**src/rtl/spi_ahb_fifo_bridge_pkg.sv**
```systemverilog
// Shared register offsets, STAT/CTRL bit positions and FSM encodings for the AHB-to-SPI bridge.
// Imported by the bridge top level; contains no logic of its own.
package spi_bridge_pkg;

  localparam logic [15:0] OFF_DATA = 16'h0000;
  localparam logic [15:0] OFF_STAT = 16'h0004;
  localparam logic [15:0] OFF_CTRL = 16'h0008;

  localparam int STAT_TX_EMPTY = 0;
  localparam int STAT_TX_FULL  = 1;
  localparam int STAT_RX_EMPTY = 2;
  localparam int STAT_RX_FULL  = 3;
  localparam int STAT_BUSY     = 4;
  localparam int STAT_TX_OVF   = 8;
  localparam int STAT_RX_OVF   = 9;
  localparam int STAT_RX_UDF   = 10;
  localparam int STAT_CNT_LSB  = 16;

  localparam int CTRL_EN       = 0;
  localparam int CTRL_TX_FLUSH = 1;
  localparam int CTRL_RX_FLUSH = 2;
  localparam int CTRL_IRQ_LSB  = 8;

  typedef enum logic [1:0] {
    ST_IDLE = 2'd0,
    ST_REQ  = 2'd1,
    ST_BUSY = 2'd2
  } spi_state_e;

  typedef enum logic [1:0] {
    REG_DATA = 2'd0,
    REG_STAT = 2'd1,
    REG_CTRL = 2'd2,
    REG_NONE = 2'd3
  } reg_sel_e;

  function automatic reg_sel_e decode_off(input logic [15:0] off);
    case (off)
      OFF_DATA: return REG_DATA;
      OFF_STAT: return REG_STAT;
      OFF_CTRL: return REG_CTRL;
      default:  return REG_NONE;
    endcase
  endfunction

endpackage

```
**src/rtl/spi_ahb_fifo_bridge_if.sv**
```systemverilog
// AHB-lite slave-side signal bundle for the bridge register window.
// master drives the address/data phases, slave returns registered read data.
interface spi_ahb_fifo_bridge_if;
  logic        hsel;
  logic        hwrite;
  logic [31:0] haddr;
  logic [31:0] hwdata;
  logic [31:0] hrdata;

  modport master (output hsel, hwrite, haddr, hwdata, input hrdata);
  modport slave  (input hsel, hwrite, haddr, hwdata, output hrdata);
endinterface

```
**src/rtl/spi_ahb_fifo_bridge_fifo.sv**
```systemverilog
// Generic synchronous FIFO with flush; read data is the head entry (combinational, 0-cycle).
// A push while full is accepted only if a pop or flush frees room the same cycle; otherwise drop pulses.
module sync_fifo #(
  parameter int W     = 8,
  parameter int DEPTH = 8
) (
  input  logic                     clk,
  input  logic                     rst_n,
  input  logic                     flush,
  input  logic                     push,
  input  logic [W-1:0]             wdat,
  input  logic                     pop,
  output logic [W-1:0]             rdat,
  output logic                     full,
  output logic                     empty,
  output logic [$clog2(DEPTH):0]   count,
  output logic                     drop
);
  localparam int AW = $clog2(DEPTH);
  localparam int CW = AW + 1;

  logic [W-1:0]  mem [DEPTH];
  logic [AW-1:0] rd_ptr, wr_ptr, waddr;
  logic [CW-1:0] cnt;
  logic          do_push, do_pop;

  assign empty   = (cnt == '0);
  assign full    = (cnt == CW'(DEPTH));
  assign count   = cnt;
  assign rdat    = mem[rd_ptr];
  assign do_pop  = pop && !empty && !flush;
  assign do_push = push && (!full || pop || flush);
  assign drop    = push && !do_push;
  // A flush coinciding with a push keeps the new word as the sole entry.
  assign waddr   = flush ? '0 : wr_ptr;

  always_ff @(posedge clk) begin
    if (do_push) mem[waddr] <= wdat;
  end

  always_ff @(posedge clk or negedge rst_n) begin
    if (!rst_n) begin
      rd_ptr <= '0;
      wr_ptr <= '0;
      cnt    <= '0;
    end else if (flush) begin
      rd_ptr <= '0;
      wr_ptr <= do_push ? AW'(1) : '0;
      cnt    <= do_push ? CW'(1) : '0;
    end else begin
      if (do_push) wr_ptr <= wr_ptr + AW'(1);
      if (do_pop)  rd_ptr <= rd_ptr + AW'(1);
      case ({do_push, do_pop})
        2'b10:   cnt <= cnt + CW'(1);
        2'b01:   cnt <= cnt - CW'(1);
        default: cnt <= cnt;
      endcase
    end
  end

endmodule

```
**src/rtl/spi_ahb_fifo_bridge.sv**
```systemverilog
// AHB register window feeding an SPI master core through TX/RX FIFOs, with sticky errors and irq.
// Reads return in the data phase; writes commit one cycle after the address phase; SPI word start costs 1 clk.
module spi_ahb_fifo_bridge
  import spi_bridge_pkg::*;
#(
  parameter int          DATA_W    = 8,
  parameter int          TX_DEPTH  = 8,
  parameter int          RX_DEPTH  = 8,
  parameter logic [15:0] ADDR_BASE = 16'h0000
) (
  input  logic                  clk,
  input  logic                  rst_n,
  spi_ahb_fifo_bridge_if.slave  bus,
  input  logic [DATA_W-1:0]     spi_data_out,
  input  logic                  spi_busy,
  output logic [DATA_W-1:0]     spi_data_in,
  output logic                  spi_ready_send,
  output logic                  irq
);
  localparam int TCW = $clog2(TX_DEPTH) + 1;
  localparam int RCW = $clog2(RX_DEPTH) + 1;

  // Address phase
  logic [15:0] a_off;
  reg_sel_e    a_sel;
  logic        rd_now, rx_pop_req;

  // Data phase
  logic     wr_pend;
  reg_sel_e wr_sel;
  logic     wr_data, wr_stat, wr_ctrl;

  logic       enable;
  logic [2:0] irq_en;
  logic       tx_ovf, rx_ovf, rx_udf;
  logic       tx_flush, rx_flush;

  logic [DATA_W-1:0] tx_rdat, rx_rdat;
  logic              tx_full, tx_empty, tx_drop, tx_pop;
  logic              rx_full, rx_empty, rx_drop, rx_push;
  logic [TCW-1:0]    tx_count_unused;
  logic [RCW-1:0]    rx_count;

  logic [31:0] stat_word, ctrl_word, rd_val;
  logic        unused_bits;

  spi_state_e state, state_d;
  logic       ready_d, load;

  assign a_off      = bus.haddr[15:0] - ADDR_BASE;
  assign a_sel      = decode_off(a_off);
  assign rd_now     = bus.hsel && !bus.hwrite;
  assign rx_pop_req = rd_now && (a_sel == REG_DATA);

  assign wr_data  = wr_pend && (wr_sel == REG_DATA);
  assign wr_stat  = wr_pend && (wr_sel == REG_STAT);
  assign wr_ctrl  = wr_pend && (wr_sel == REG_CTRL);
  assign tx_flush = wr_ctrl && bus.hwdata[CTRL_TX_FLUSH];
  assign rx_flush = wr_ctrl && bus.hwdata[CTRL_RX_FLUSH];

  assign unused_bits = ^{bus.haddr[31:16], bus.hwdata};

  sync_fifo #(.W(DATA_W), .DEPTH(TX_DEPTH)) u_tx_fifo (
    .clk   (clk),
    .rst_n (rst_n),
    .flush (tx_flush),
    .push  (wr_data),
    .wdat  (bus.hwdata[DATA_W-1:0]),
    .pop   (tx_pop),
    .rdat  (tx_rdat),
    .full  (tx_full),
    .empty (tx_empty),
    .count (tx_count_unused),
    .drop  (tx_drop)
  );

  sync_fifo #(.W(DATA_W), .DEPTH(RX_DEPTH)) u_rx_fifo (
    .clk   (clk),
    .rst_n (rst_n),
    .flush (rx_flush),
    .push  (rx_push),
    .wdat  (spi_data_out),
    .pop   (rx_pop_req),
    .rdat  (rx_rdat),
    .full  (rx_full),
    .empty (rx_empty),
    .count (rx_count),
    .drop  (rx_drop)
  );

  always_comb begin
    stat_word                       = '0;
    stat_word[STAT_TX_EMPTY]        = tx_empty;
    stat_word[STAT_TX_FULL]         = tx_full;
    stat_word[STAT_RX_EMPTY]        = rx_empty;
    stat_word[STAT_RX_FULL]         = rx_full;
    stat_word[STAT_BUSY]            = spi_busy || spi_ready_send || !tx_empty;
    stat_word[STAT_TX_OVF]          = tx_ovf;
    stat_word[STAT_RX_OVF]          = rx_ovf;
    stat_word[STAT_RX_UDF]          = rx_udf;
    stat_word[STAT_CNT_LSB +: 8]    = 8'(rx_count);
  end

  always_comb begin
    ctrl_word                       = '0;
    ctrl_word[CTRL_EN]              = enable;
    ctrl_word[CTRL_IRQ_LSB +: 3]    = irq_en;
  end

  // An empty-FIFO DATA read returns zero rather than a stale head entry.
  always_comb begin
    rd_val = '0;
    case (a_sel)
      REG_DATA: if (!rx_empty) rd_val[DATA_W-1:0] = rx_rdat;
      REG_STAT: rd_val = stat_word;
      REG_CTRL: rd_val = ctrl_word;
      default:  rd_val = '0;
    endcase
  end

  always_ff @(posedge clk or negedge rst_n) begin
    if (!rst_n) begin
      wr_pend    <= 1'b0;
      wr_sel     <= REG_NONE;
      bus.hrdata <= '0;
      enable     <= 1'b0;
      irq_en     <= '0;
      tx_ovf     <= 1'b0;
      rx_ovf     <= 1'b0;
      rx_udf     <= 1'b0;
    end else begin
      wr_pend <= bus.hsel && bus.hwrite;
      wr_sel  <= a_sel;
      if (rd_now) bus.hrdata <= rd_val;
      if (wr_ctrl) begin
        enable <= bus.hwdata[CTRL_EN];
        irq_en <= bus.hwdata[CTRL_IRQ_LSB +: 3];
      end
      // New errors win over a same-cycle write-1-to-clear.
      tx_ovf <= tx_drop | (tx_ovf & ~(wr_stat & bus.hwdata[STAT_TX_OVF]));
      rx_ovf <= rx_drop | (rx_ovf & ~(wr_stat & bus.hwdata[STAT_RX_OVF]));
      rx_udf <= (rx_pop_req & rx_empty) |
                (rx_udf & ~(wr_stat & bus.hwdata[STAT_RX_UDF]));
    end
  end

  assign irq = (irq_en[0] & tx_empty) |
               (irq_en[1] & !rx_empty) |
               (irq_en[2] & (tx_ovf | rx_ovf | rx_udf));

  always_comb begin
    state_d = state;
    ready_d = spi_ready_send;
    tx_pop  = 1'b0;
    rx_push = 1'b0;
    load    = 1'b0;
    case (state)
      ST_IDLE: begin
        if (enable && !tx_empty && !spi_busy) begin
          tx_pop  = 1'b1;
          load    = 1'b1;
          ready_d = 1'b1;
          state_d = ST_REQ;
        end
      end
      ST_REQ: begin
        if (spi_busy) begin
          ready_d = 1'b0;
          state_d = ST_BUSY;
        end
      end
      ST_BUSY: begin
        if (!spi_busy) begin
          rx_push = 1'b1;
          state_d = ST_IDLE;
        end
      end
      default: begin
        ready_d = 1'b0;
        state_d = ST_IDLE;
      end
    endcase
  end

  always_ff @(posedge clk or negedge rst_n) begin
    if (!rst_n) begin
      state          <= ST_IDLE;
      spi_ready_send <= 1'b0;
      spi_data_in    <= '0;
    end else begin
      state          <= state_d;
      spi_ready_send <= ready_d;
      if (load) spi_data_in <= tx_rdat;
    end
  end

endmodule

```
**src/flat_wrapper.sv**
```systemverilog
// flat-port wrapper written by rule: the top's interface ports become plain ports
module spi_ahb_fifo_bridge_flat import spi_bridge_pkg::*;
#(
  parameter int          DATA_W    = 8,
  parameter int          TX_DEPTH  = 8,
  parameter int          RX_DEPTH  = 8,
  parameter logic [15:0] ADDR_BASE = 16'h0000
)
  (clk, rst_n, spi_data_out, spi_busy, spi_data_in, spi_ready_send, irq, bus_hsel, bus_hwrite, bus_haddr, bus_hwdata, bus_hrdata);
  spi_ahb_fifo_bridge_if bus_i ();
  input  logic clk;
  input  logic rst_n;
  input  logic [DATA_W-1:0] spi_data_out;
  input  logic spi_busy;
  output logic [DATA_W-1:0] spi_data_in;
  output logic spi_ready_send;
  output logic irq;
  input wire logic [$bits(bus_i.hsel)-1:0] bus_hsel;
  input wire logic [$bits(bus_i.hwrite)-1:0] bus_hwrite;
  input wire logic [$bits(bus_i.haddr)-1:0] bus_haddr;
  input wire logic [$bits(bus_i.hwdata)-1:0] bus_hwdata;
  output wire logic [$bits(bus_i.hrdata)-1:0] bus_hrdata;
  assign bus_i.hsel = bus_hsel;
  assign bus_i.hwrite = bus_hwrite;
  assign bus_i.haddr = bus_haddr;
  assign bus_i.hwdata = bus_hwdata;
  assign bus_hrdata = bus_i.hrdata;
  spi_ahb_fifo_bridge #(.DATA_W(DATA_W), .TX_DEPTH(TX_DEPTH), .RX_DEPTH(RX_DEPTH), .ADDR_BASE(ADDR_BASE)) u_core (.clk(clk), .rst_n(rst_n), .bus(bus_i), .spi_data_out(spi_data_out), .spi_busy(spi_busy), .spi_data_in(spi_data_in), .spi_ready_send(spi_ready_send), .irq(irq));
endmodule
```
**config.mk**
```make
export PLATFORM = ihp-sg13g2
export DESIGN_NAME = spi_ahb_fifo_bridge_flat
export DESIGN_NICKNAME = d
export VERILOG_FILES = /design/src/rtl/spi_ahb_fifo_bridge_pkg.sv /design/src/rtl/spi_ahb_fifo_bridge_if.sv /design/src/rtl/spi_ahb_fifo_bridge_fifo.sv /design/src/rtl/spi_ahb_fifo_bridge.sv /design/src/flat_wrapper.sv
export SDC_FILE = /design/constraint.sdc
export NUM_CORES = 1
export LEC_CHECK = 0
export BUFFER_PORTS_ARGS = -buffer_cell sg13g2_buf_2
export CAP_MARGIN = 40
export CORE_MARGIN = 30
export CORE_UTILIZATION = 52
export DETAILED_ROUTE_END_ITERATION = 12
export GPL_TIMING_DRIVEN = 0
export PLACE_DENSITY = 0.78
export REMOVE_ABC_BUFFERS = 1
export SLEW_MARGIN = 20
export SYNTH_ARGS = -nofsm -noshare
export SYNTH_HDL_FRONTEND = slang
export SYNTH_SLANG_ARGS = --single-unit
```
**constraint.sdc**
```tcl
create_clock -name clk -period 1.65 [get_ports clk]
set_clock_uncertainty 0.2 [all_clocks]
set_input_delay 0.2475 -clock clk [delete_from_list [all_inputs] [get_ports clk]]
set_output_delay 0.2475 -clock clk [all_outputs]
set_load 0.05 [all_outputs]
```
==> flow_summary.json, run 1 <==
{
  "status": "finished with violations",
  "violations": "fanout limit, setup timing",
  "routedWlPerCell_um": 30.2,
  "core_um2": 30500,
  "setup_tns_ns": -0.616,
  "cts_num_sinks": 184,
  "rsz0062_at_grt": "true",
  "yosysTopAreaCell": "dfrbpq_1",
  "synth_area_leaders": "dfrbpq_1, mux2_1, mux4_1, o21ai_1, buf_1",
  "rr_endpoint": "u_core.u_tx_fifo.mem[7][5]$_DFFE_PP_",
  "maxSlewHeadroom_pct": 83.9,
  "metal2_length_mm": 16.8,
  "synth-seq-area-share_pct": 55.9,
  "drv_slew": 0,
  "synth.top_cell.area_share_pct": 55.9,
  "vias_per_cell": 6.02,
  "yosysMostFrequentCell": "dfrbpq_1",
  "worstHoldEndpoint": "u_core.bus.hrdata[10]$_DFFE_PN0P_",
  "firstDrtPassIters": 5,
  "clock_path_buffers": 3,
  "taps": 0,
  "tightest_slew_ns": 0.404,
  "p_leak_nw": 808,
  "cp_data_required_time_ns": 1.70,
  "dr_total_vias": 6137,
  "die_height_um": 236,
  "avgSynthCellArea_um2": 22.8,
  "criticalPathCategory": "reg -> reg",
  "ys_top_cells_by_count": "dfrbpq_1, mux2_1, buf_1, o21ai_1, nand2_1",
  "r2r_slack_ns": -0.04,
  "irDropWorstVdd_mv": 5.42,
  "whs_path_depth": 5,
  "drt-initial-drc-count": 306,
  "grt_pass1_vias": 6224,
  "antenna_found_initial": 0,
  "max_freq_mhz": 591,
  "placed_area_um2": 17300,
  "fill_cells": 1334,
  "grt_max_degree": 17,
  "p_total_mw": 11.2,
  "h-tree-depth": 5,
  "wl_metal4_mm": 1.23,
  "final_cell_area_um2": 20100,
  "regArea_um2": 9030,
  "grt_pass1_wl_mm": 43.9,
  "cp_max_fo": 8,
  "start_util_pct": 52.8,
  "tritoncts": "done",
  "portBuffers": 64,
  "drcViolationCount": 0,
  "io_pins": 119,
  "timing.final.crit_period_ns": 1.69,
  "final.setup.worst_slack_ns": -0.0421,
  "fin_cells": 1020,
  "rows": 46,
  "yosysUniqueCellTypes": 40,
  "cap_violations": 0,
  "min_from": "bus_hsel",
  "area_growth_syn_to_layout_pct": 24.8,
  "clock_latency_ns": 0.37,
  "grt.overflow.total": 0,
  "rr_worst_depth": 10,
  "min_path_type": "in -> reg",
  "ys_warn_count": 1,
  "dp_hpwl_mm": 20.3,
  "syn-cell-area_um2": 16100,
  "arrival_ns": 1.74,
  "die_x_um": 236,
  "hold-worst-slack_ns": 0.0448,
  "powerDensity_nw_per_um2": 556,
  "clk_pin_slew_ns": 0.03,
  "diodes": 0,
  "globalplace.congestion": 0.481,
  "fin_util_pct": 65.9,
  "gr-usage-all-layers_pct": 6.97,
  "synth_ff_type": "dfrbpq_1",
  "routed_wl_mm": 30.9,
  "preCtsSetupSlack_ns": -1.03,
  "rr_startpoint": "u_core.u_tx_fifo.count[1]$_DFFE_PN0P_",
  "period_share_pct": 103,
  "nets": 1091,
  "startpoint_type": "register",
  "drive_gt1_share_pct": 18.0,
  "synth-seq-cells": 184,
  "drv_fanout": 1,
  "root_buffer": "buf_8",
  "dp.cells": 874,
  "end_kind": "register",
  "setup_violations": 34,
  "dr_wl_metal3_mm": 12.8,
  "ant_nets": 0,
  "hold_violations": 0,
  "multiInputGateArea_um2": 6290,
  "synth_cells": 707,
  "cts_buffers": 49,
  "die-area_um2": 55700
}
-- layer usage --
metal | global-route usage [%] | part of all wire (%)
Metal5 | 0 | 0
Metal3 | 10.9 | 41
Metal2 | 17.6 | 55
Metal4 | 0.142 | 4.0
-- worst max path at each step --
stage | from | endpoint
floorplan | spi_busy | u_core.u_tx_fifo.mem[6][0]$_DFFE_PP_
global placement | spi_busy | u_core.u_tx_fifo.mem[6][5]$_DFFE_PP_
detailed placement | bus_hwrite | u_core.u_rx_fifo.mem[4][6]$_DFFE_PP_
CTS | u_core.u_tx_fifo.count[2]$_DFFE_PN0P_ | u_core.u_tx_fifo.mem[1][5]$_DFFE_PP_
global route | u_core.u_tx_fifo.count[1]$_DFFE_PN0P_ | u_core.u_tx_fifo.mem[1][5]$_DFFE_PP_
finish | u_core.u_tx_fifo.count[1]$_DFFE_PN0P_ | u_core.u_tx_fifo.mem[7][5]$_DFFE_PP_
-- what timing repair did --
action	in CTS	in global routing
hold endpoints to repair	128	0
pin swaps	13	17
gates cloned	0	0
setup buffers	25	39
hold buffers	26	0
resized for setup	26	23
setup endpoints to repair	140	136
-- layout make-up --
class	instances	share of cell area, %
sequential	184	44.9
multi-input combinational	419	31.3
timing repair buffer	195	10.4
clock buffer	49	7.48
tie	145	5.23
inverter	20	0.550
clock inverter	8	0.216
-- cell families (layout without fill, tap and decap cells) --
group                     count (synthesis)  in the layout  share of synthesized area [%]
xor gates and xnor gates                 14             14                           1.26
buffers and inverters                   102            272                           5.34
other                                     2            145                         0.0900
AOI/OAI and AO/OA                        72             72                           4.25
DFF                                     184            184                           55.9
and+or+nand+nor                         159            159                           9.50
muxes                                   174            174                           23.7
-- power by group --
group          internal [mW]  switching, mW
logic                  0.254          0.312
registers               6.25         0.0965
clock network           2.89           1.39
-- flip-flops by register name, indices dropped and copies added (netlist names), 2 cells and up --
signal / cells
u_core.u_tx_fifo.wr_ptr: 3
u_core.u_rx_fifo.rd_ptr: 3
u_core.spi_data_in: 8
u_core.u_rx_fifo.wr_ptr: 3
u_core.u_rx_fifo.mem: 64
u_core.irq_en: 3
u_core.state: 2
u_core.bus.hrdata: 15
u_core.wr_sel: 2
u_core.u_tx_fifo.count: 4
u_core.u_tx_fifo.mem: 64
u_core.u_tx_fifo.rd_ptr: 3
u_core.u_rx_fifo.count: 4
-- worst max-delay path, stage by stage, from the launching register on --
cell and delay (ns):
dfrbpq_2 0.19, or4_2 0.09, nand4_1 0.13, buf_2 0.13, buf_8 0.09, buf_8 0.07, nand2_2 0.03, nand4_1 0.11
buf_2 0.12, or2_2 0.24, mux2_1 0.17
-- placed cells by master, fill, tap and decap left out, types with 10 or more instances in the layout --
cell type        n
a21oi_1         14
a22oi_1         10
buf_1           73
buf_16          16
buf_2           71
buf_4           11
buf_8           47
dfrbpq_1       177
dlygate4sd3_1   26
inv_1           27
mux2_1         141
mux4_1          33
nand2_1         34
nand3_1         12
nand4_1         11
nor2_1          26
nor2b_1         11
o21ai_1         44
tiehi          128
tielo           17
Power figures use the tool's default switching activity.
==> inputs of run 2 (changes only) <==
Settings changed: SYNTH_HIERARCHICAL set to 1.
==> run 2 against run 1 <==
  * The flow still finishes with violations (fanout limit, setup timing)
  * Clock power is essentially flat
  * Power shrank 4.0%
  * Sequential power shrank 3.9%
  * Area after synthesis grew 1.8%
==> flow_summary.json, run 2 <==
{
  "status": "finished with violations",
  "violations": "fanout limit, setup timing",
  "dr_wl_metal3_mm": 13.1,
  "tightest_slew_ns": 0.342,
  "drv_slew": 0,
  "synth.top_cell.area_share_pct": 54.9,
  "drcViolationCount": 0,
  "regArea_um2": 9030,
  "cp_data_required_time_ns": 1.70,
  "slowest_delay_ns": 0.19,
  "die_x_um": 238,
  "clock_latency_ns": 0.38,
  "period_share_pct": 120,
  "grt_max_degree": 17,
  "synth-seq-cells": 184,
  "crit_path_cell_trace": "buf_8 > or4_1 > inv_2 > nand2b_1 > buf_1 > nor4_2 > buf_2 > buf_8 > nor2b_2 > a21oi_2 > buf_2 > buf_8 > nand3_1 > buf_4 > mux2_1",
  "area_growth_syn_to_layout_pct": 27.3,
  "timing.final.crit_period_ns": 1.98,
  "synth_ff_type": "dfrbpq_1",
  "start_util_pct": 53.3,
  "synth_cells": 709,
  "top_regs": "u_core/u_rx_fifo/mem (64), u_core/u_tx_fifo/mem (64), u_core/bus.hrdata (15)",
  "syn-cell-area_um2": 16400,
  "vias_per_cell": 6.08,
  "r2r_slack_ns": -0.33,
  "dr_total_vias": 6495,
  "ys_warn_count": 6,
  "yosysMostFrequentCell": "dfrbpq_1",
  "yosysUniqueCellTypes": 43,
  "io_pins": 119,
  "die-area_um2": 56500,
  "final.setup.worst_slack_ns": -0.333,
  "avgSynthCellArea_um2": 23.2,
  "yosysTopAreaCell": "dfrbpq_1",
  "routedWlPerCell_um": 30.3,
  "slowest_stage": "dfrbpq_2",
  "p_leak_nw": 794,
  "taps": 0,
  "setup_tns_ns": -19.07,
  "routed_wl_mm": 32.3,
  "grt.overflow.total": 0,
  "fin_cells": 1068,
  "multiInputGateArea_um2": 6630,
  "drv_fanout": 1,
  "die_height_um": 238,
  "layout_common_cells": "dfrbpq_1, mux2_1, tiehi, buf_2, buf_1",
  "drt-initial-drc-count": 473,
  "ant_nets": 0,
  "rsz0062_at_grt": "true",
  "crit_top_cell": "buf_8",
  "dp_hpwl_mm": 21.3,
  "h-tree-depth": 5,
  "clock_path_buffers": 3,
  "synth_area_leaders": "dfrbpq_1, mux2_1, mux4_1, o21ai_1, buf_1",
  "grt_pass1_wl_mm": 48.1,
  "core_um2": 30800,
  "maxSlewHeadroom_pct": 86.3,
  "grt_pass1_vias": 6738,
  "cts_buffers": 49,
  "fill_cells": 1288,
  "portBuffers": 64,
  "antenna_found_initial": 0,
  "metal2_length_mm": 18.2,
  "arrival_ns": 2.04,
  "firstDrtPassIters": 4,
  "ys_top_cells_by_count": "dfrbpq_1, mux2_1, buf_1, mux4_1, o21ai_1",
  "path_buf_inv": 8,
  "final_common_cell": "dfrbpq_1",
  "wl_metal4_mm": 1.09,
  "critPathTopFamily": "buffers and inverters",
  "cap_violations": 0,
  "startpoint_type": "register",
  "irDropWorstVdd_mv": 4.59,
  "tritoncts": "done",
  "nets": 1139,
  "synth-seq-area-share_pct": 54.9,
  "diodes": 0,
  "max_freq_mhz": 504,
  "gr-usage-all-layers_pct": 7.27,
  "min_path_type": "in -> reg",
  "cts_num_sinks": 184,
  "rows": 46,
  "drive_gt1_share_pct": 20.6,
  "end_kind": "register",
  "p_total_mw": 10.8,
  "criticalPathCategory": "reg -> reg",
  "root_buffer": "buf_8",
  "powerDensity_nw_per_um2": 515,
  "clk_pin_slew_ns": 0.03,
  "cp_max_fo": 6,
  "dp.cells": 910,
  "hold_violations": 0,
  "setup_violations": 81,
  "globalplace.congestion": 0.495
}
==> run 2: cell count changes after synthesis, sizes merged, moves of 9 or more <==
cell,before,now
nor3,13,23
o21ai,44,32
nand4,11,2
or4,2,11
mux2,141,159
buf,82,59
inv,20,29
nand2,39,28
==> run 2: per-stage QoR <==
step	instance area, µm²	util [%]	setup slack [ns]	hold slack, ns
after floorplan	16800	-	-1.18	0.0860
after global routing	20900	67.8	-0.422	0.00596
final	20900	67.8	-0.333	0.0391
after CTS	20700	67.3	-0.257	0.00684
after detailed placement	17700	57.6	-1.21	0.0805
after global placement	17400	56.4	-2.09	0.0729
==> run 2: logic make-up (layout without fill, tap and decap cells) <==
| group | after synthesis | count (layout) | synth area share, % |
|---|---|---|---|
| compound gates | 65 | 65 | 3.98 |
| flops | 184 | 184 | 54.9 |
| other cells | 3 | 145 | 0.133 |
| mux | 191 | 191 | 25.0 |
| simple gates | 166 | 166 | 9.85 |
| xor+xnor | 12 | 12 | 1.06 |
| buf+inv | 88 | 305 | 5.05 |
==> run 2: path summary, 6_finish.rpt <==
path                                                        from                              endpoint  cells after the start
setup / recovery           u_core/u_tx_fifo/count[1]$_DFFE_PN0P_  u_core/u_tx_fifo/mem[3][2]$_DFFE_PP_                     15
hold / removal                                      bus_haddr[6]     u_core/bus.hrdata[10]$_DFFE_PN0P_                      5
setup reg to reg           u_core/u_tx_fifo/count[1]$_DFFE_PN0P_  u_core/u_tx_fifo/mem[3][2]$_DFFE_PP_                     15
hold reg to reg                u_core/bus.hrdata[18]$_DFFE_PN0P_     u_core/bus.hrdata[18]$_DFFE_PN0P_                      2
max in group asynchronous                                  rst_n     u_core/spi_data_in[0]$_DFFE_PN0P_                      4
min in group asynchronous                                  rst_n          u_core/irq_en[1]$_DFFE_PN0P_                      3
==> run 2: cell type report <==
class                           instances  area share (%)
Sequential cell                       184            43.2
Multi-Input combinational cell        434            31.7
Timing Repair Buffer                  219            11.8
Clock buffer                           49            7.20
Tie cell                              145            5.04
Inverter                               29           0.808
Clock inverter                          8           0.208
==> run 2: repair_timing <==
action / in CTS / in global routing
pin swaps: 23 / 16
hold buffers: 23 / 0
setup endpoints to repair: 162 / 147
setup buffers: 72 / 16
hold endpoints to repair: 121 / 0
gates resized for setup: 75 / 27
cloned: 0 / 0
==> run 2: layer usage <==
layer	global-route usage (%)	up-vias	part of all wire (%)
Metal1	-	3287	-
Metal2	19.2	3014	56
Metal3	10.7	191	40
Metal4	0.129	3	3.4
Metal5	0	-	0.015
==> run 2: where the power goes <==
part | switching, mW | internal (mW) | total (mW)
registers | 0.0222 | 6.07 | 6.09
logic | 0.224 | 0.148 | 0.373
clock network | 1.39 | 2.89 | 4.28
==> run 2: tightest hold or removal path: cells and delay by family <==
kind	cells	cell delay, ns
compound gates	2	0.12
simple gates	2	0.16
buf+inv	1	0.05
==> inputs of run 3 (changes only) <==
Settings changed: ABC_AREA set to 1, GPL_TIMING_DRIVEN 0 to unset.
==> run 3 against run 2 <==
  * The run still ends with fanout limit, setup timing unresolved
  * First-iteration DRC count is 16% higher
  * Clock-buffer cell count is the same
  * Worst setup slack improved by 0.067 ns
  * Routed wire length grew 13%
  * Critical endpoint is now u_core/u_tx_fifo/mem[2][1]$_DFFE_PP_
  * Cell count grew 33%
==> flow_summary.json, run 3 <==
{
  "status": "finished with violations",
  "violations": "fanout limit, setup timing",
  "vias_per_cell": 5.94,
  "p_total_mw": 14.8,
  "synth_ff_type": "dfrbpq_1",
  "yosysTopAreaCell": "dfrbpq_1",
  "routedWlPerCell_um": 25.7,
  "avgSynthCellArea_um2": 16.3,
  "h-tree-depth": 5,
  "clock_path_buffers": 3,
  "final_common_cell": "dfrbpq_1",
  "hold-worst-slack_ns": 0.00721,
  "clk_pin_slew_ns": 0.03,
  "drcViolationCount": 0,
  "die_x_um": 236,
  "io_pins": 119,
  "gr-usage-all-layers_pct": 7.98,
  "timing.final.crit_period_ns": 1.92,
  "top_regs": "u_core/u_rx_fifo/mem (64), u_core/u_tx_fifo/mem (64), u_core/bus.hrdata (15)",
  "synth.top_cell.area_share_pct": 55.8,
  "powerDensity_nw_per_um2": 684,
  "preCtsSetupSlack_ns": -0.199,
  "syn-cell-area_um2": 16100,
  "drv_fanout": 1,
  "root_buffer": "buf_8",
  "layout_common_cells": "dfrbpq_1, o21ai_1, nand2_1, buf_1, tiehi",
  "cp_data_required_time_ns": 1.69,
  "fill_cells": 1318,
  "startpoint_type": "register",
  "core_um2": 30500,
  "synth_cells": 991,
  "dp_hpwl_mm": 23.6,
  "placed_area_um2": 18300,
  "grt.overflow.total": 0,
  "p_leak_nw": 731,
  "die-area_um2": 55800,
  "yosysMostFrequentCell": "dfrbpq_1",
  "cts_num_sinks": 184,
  "final_cell_area_um2": 21600,
  "tightest_slew_ns": 0.231,
  "drive_gt1_share_pct": 23.1,
  "drt-initial-drc-count": 551,
  "min_path_type": "in -> reg",
  "synth-seq-area-share_pct": 55.8,
  "antenna_found_initial": 0,
  "tritoncts": "done",
  "ant_nets": 0,
  "die_height_um": 236,
  "dr_total_vias": 8438,
  "start_util_pct": 52.8,
  "maxSlewHeadroom_pct": 90.8,
  "final.setup.worst_slack_ns": -0.266,
  "grt_pass1_wl_mm": 52.0,
  "cts_buffers": 49,
  "cp_max_fo": 8,
  "criticalPathCategory": "reg -> reg",
  "synth_area_leaders": "dfrbpq_1, o21ai_1, nand2_1, a21oi_1, inv_1",
  "ys_warn_count": 6,
  "grt_max_degree": 17,
  "portBuffers": 64,
  "rr_worst_depth": 14,
  "irDropWorstVdd_mv": 10.3,
  "cap_violations": 0,
  "taps": 0,
  "setup_violations": 130,
  "nets": 1491,
  "clock_latency_ns": 0.38,
  "grt_pass1_vias": 7967,
  "diodes": 0,
  "rows": 46,
  "end_kind": "register",
  "hold_violations": 0,
  "yosysUniqueCellTypes": 35,
  "period_share_pct": 116,
  "globalplace.congestion": 0.482,
  "drv_slew": 0,
  "routed_wl_mm": 36.5,
  "ys_top_cells_by_count": "dfrbpq_1, nand2_1, o21ai_1, inv_1, nor2_1",
  "max_freq_mhz": 522,
  "rsz0062_at_grt": "true",
  "synth-seq-cells": 184,
  "area_growth_syn_to_layout_pct": 33.7,
  "firstDrtPassIters": 4,
  "arrival_ns": 1.96,
  "whs_path_depth": 3
}
run 3: cell count changes after synthesis, sizes merged, moves of 12 or more:
cell | before | now
inv | 29 | 98
nand3 | 12 | 34
and2 | 14 | 2
mux2 | 159 | 22
a221oi | 3 | 24
nor2 | 27 | 86
nand2 | 28 | 196
o21ai | 32 | 152
a21oi | 14 | 63
mux4 | 32 | 0
run 3: cells by family (layout without fill, tap and decap cells):
| kind of cell | count (synthesis) | count (layout) | synth area share (%) |
|---|---|---|---|
| compound gates | 268 | 268 | 16.4 |
| buf+inv | 156 | 443 | 6.94 |
| simple gates | 356 | 356 | 18.1 |
| xor+xnor | 2 | 2 | 0.180 |
| other cells | 3 | 145 | 0.135 |
| flops | 184 | 184 | 55.8 |
| mux | 22 | 22 | 2.47 |
run 3: final cells by class:
type                            count  area, µm²  share of cell area, %
Multi-Input combinational cell    648       6340                   29.4
Clock inverter                      8       43.5                  0.202
Clock buffer                       49       1500                   6.97
Sequential cell                   184       9030                   41.9
Timing Repair Buffer              288       3040                   14.1
Inverter                           98        564                   2.61
Tie cell                          145       1050                   4.88
run 3: worst paths after layout:
kind	from	to	slack, ns
worst max-delay path	u_core/wr_sel[1]$_DFF_PN1_	u_core/u_tx_fifo/mem[2][1]$_DFFE_PP_	-0.27
worst min-delay path	spi_data_out[5]	u_core/u_rx_fifo/mem[1][5]$_DFFE_PP_	0.007
worst max register to register	u_core/wr_sel[1]$_DFF_PN1_	u_core/u_tx_fifo/mem[2][1]$_DFFE_PP_	-0.27
worst min register to register	u_core/u_rx_fifo/mem[5][2]$_DFFE_PP_	u_core/u_rx_fifo/mem[5][2]$_DFFE_PP_	0.09
max in group asynchronous	rst_n	u_core/bus.hrdata[4]$_DFFE_PN0P_	0.46
min in group asynchronous	rst_n	u_core/u_tx_fifo/count[3]$_DFFE_PN0P_	0.28
run 3: through the flow:
stage,cells,utilization [%],TNS [ns]
after detailed placement,1269,60.1,-12.15
after global placement,1269,60.1,-7.03
final,1420,70.6,-13.57
after CTS,1390,67.6,-0.189
after floorplan,1075,-,-34.89
after global routing,1420,70.6,-26.20
run 3: metal layers:
metal   vias up  GRT usage, %  wire [µm]
Metal1     4151             -          -
Metal2     3852          21.9      20000
Metal3      431          11.1      13500
Metal4        4         0.173       2930
Metal5        -             0         25
run 3: what timing repair did:
| action | in CTS | in global routing |
|---|---|---|
| hold buffers | 21 | 1 |
| setup buffers | 44 | 40 |
| gates resized for setup | 21 | 136 |
| endpoints found under the hold margin | 83 | 3 |
| pin swaps | 12 | 34 |
| endpoints found under the setup margin | 69 | 154 |
run 3: critical path: stages, from the launching register on:
cell and delay (ns):
dfrbpq_2 0.19, nand3b_1 0.13, buf_2 0.11, nor2b_1 0.12
nor2_2 0.06, nand3_1 0.06, buf_1 0.09, nand2_2 0.14
inv_4 0.05, nand2_2 0.10, nor4_2 0.18, buf_2 0.13
buf_8 0.09, nor2_2 0.03, a21oi_1 0.09
run 3: report_power, final:
part,switching [mW],total [mW],internal (mW)
clock,1.46,4.35,2.89
sequential,0.378,7.62,7.24
combinational,1.69,2.78,1.10
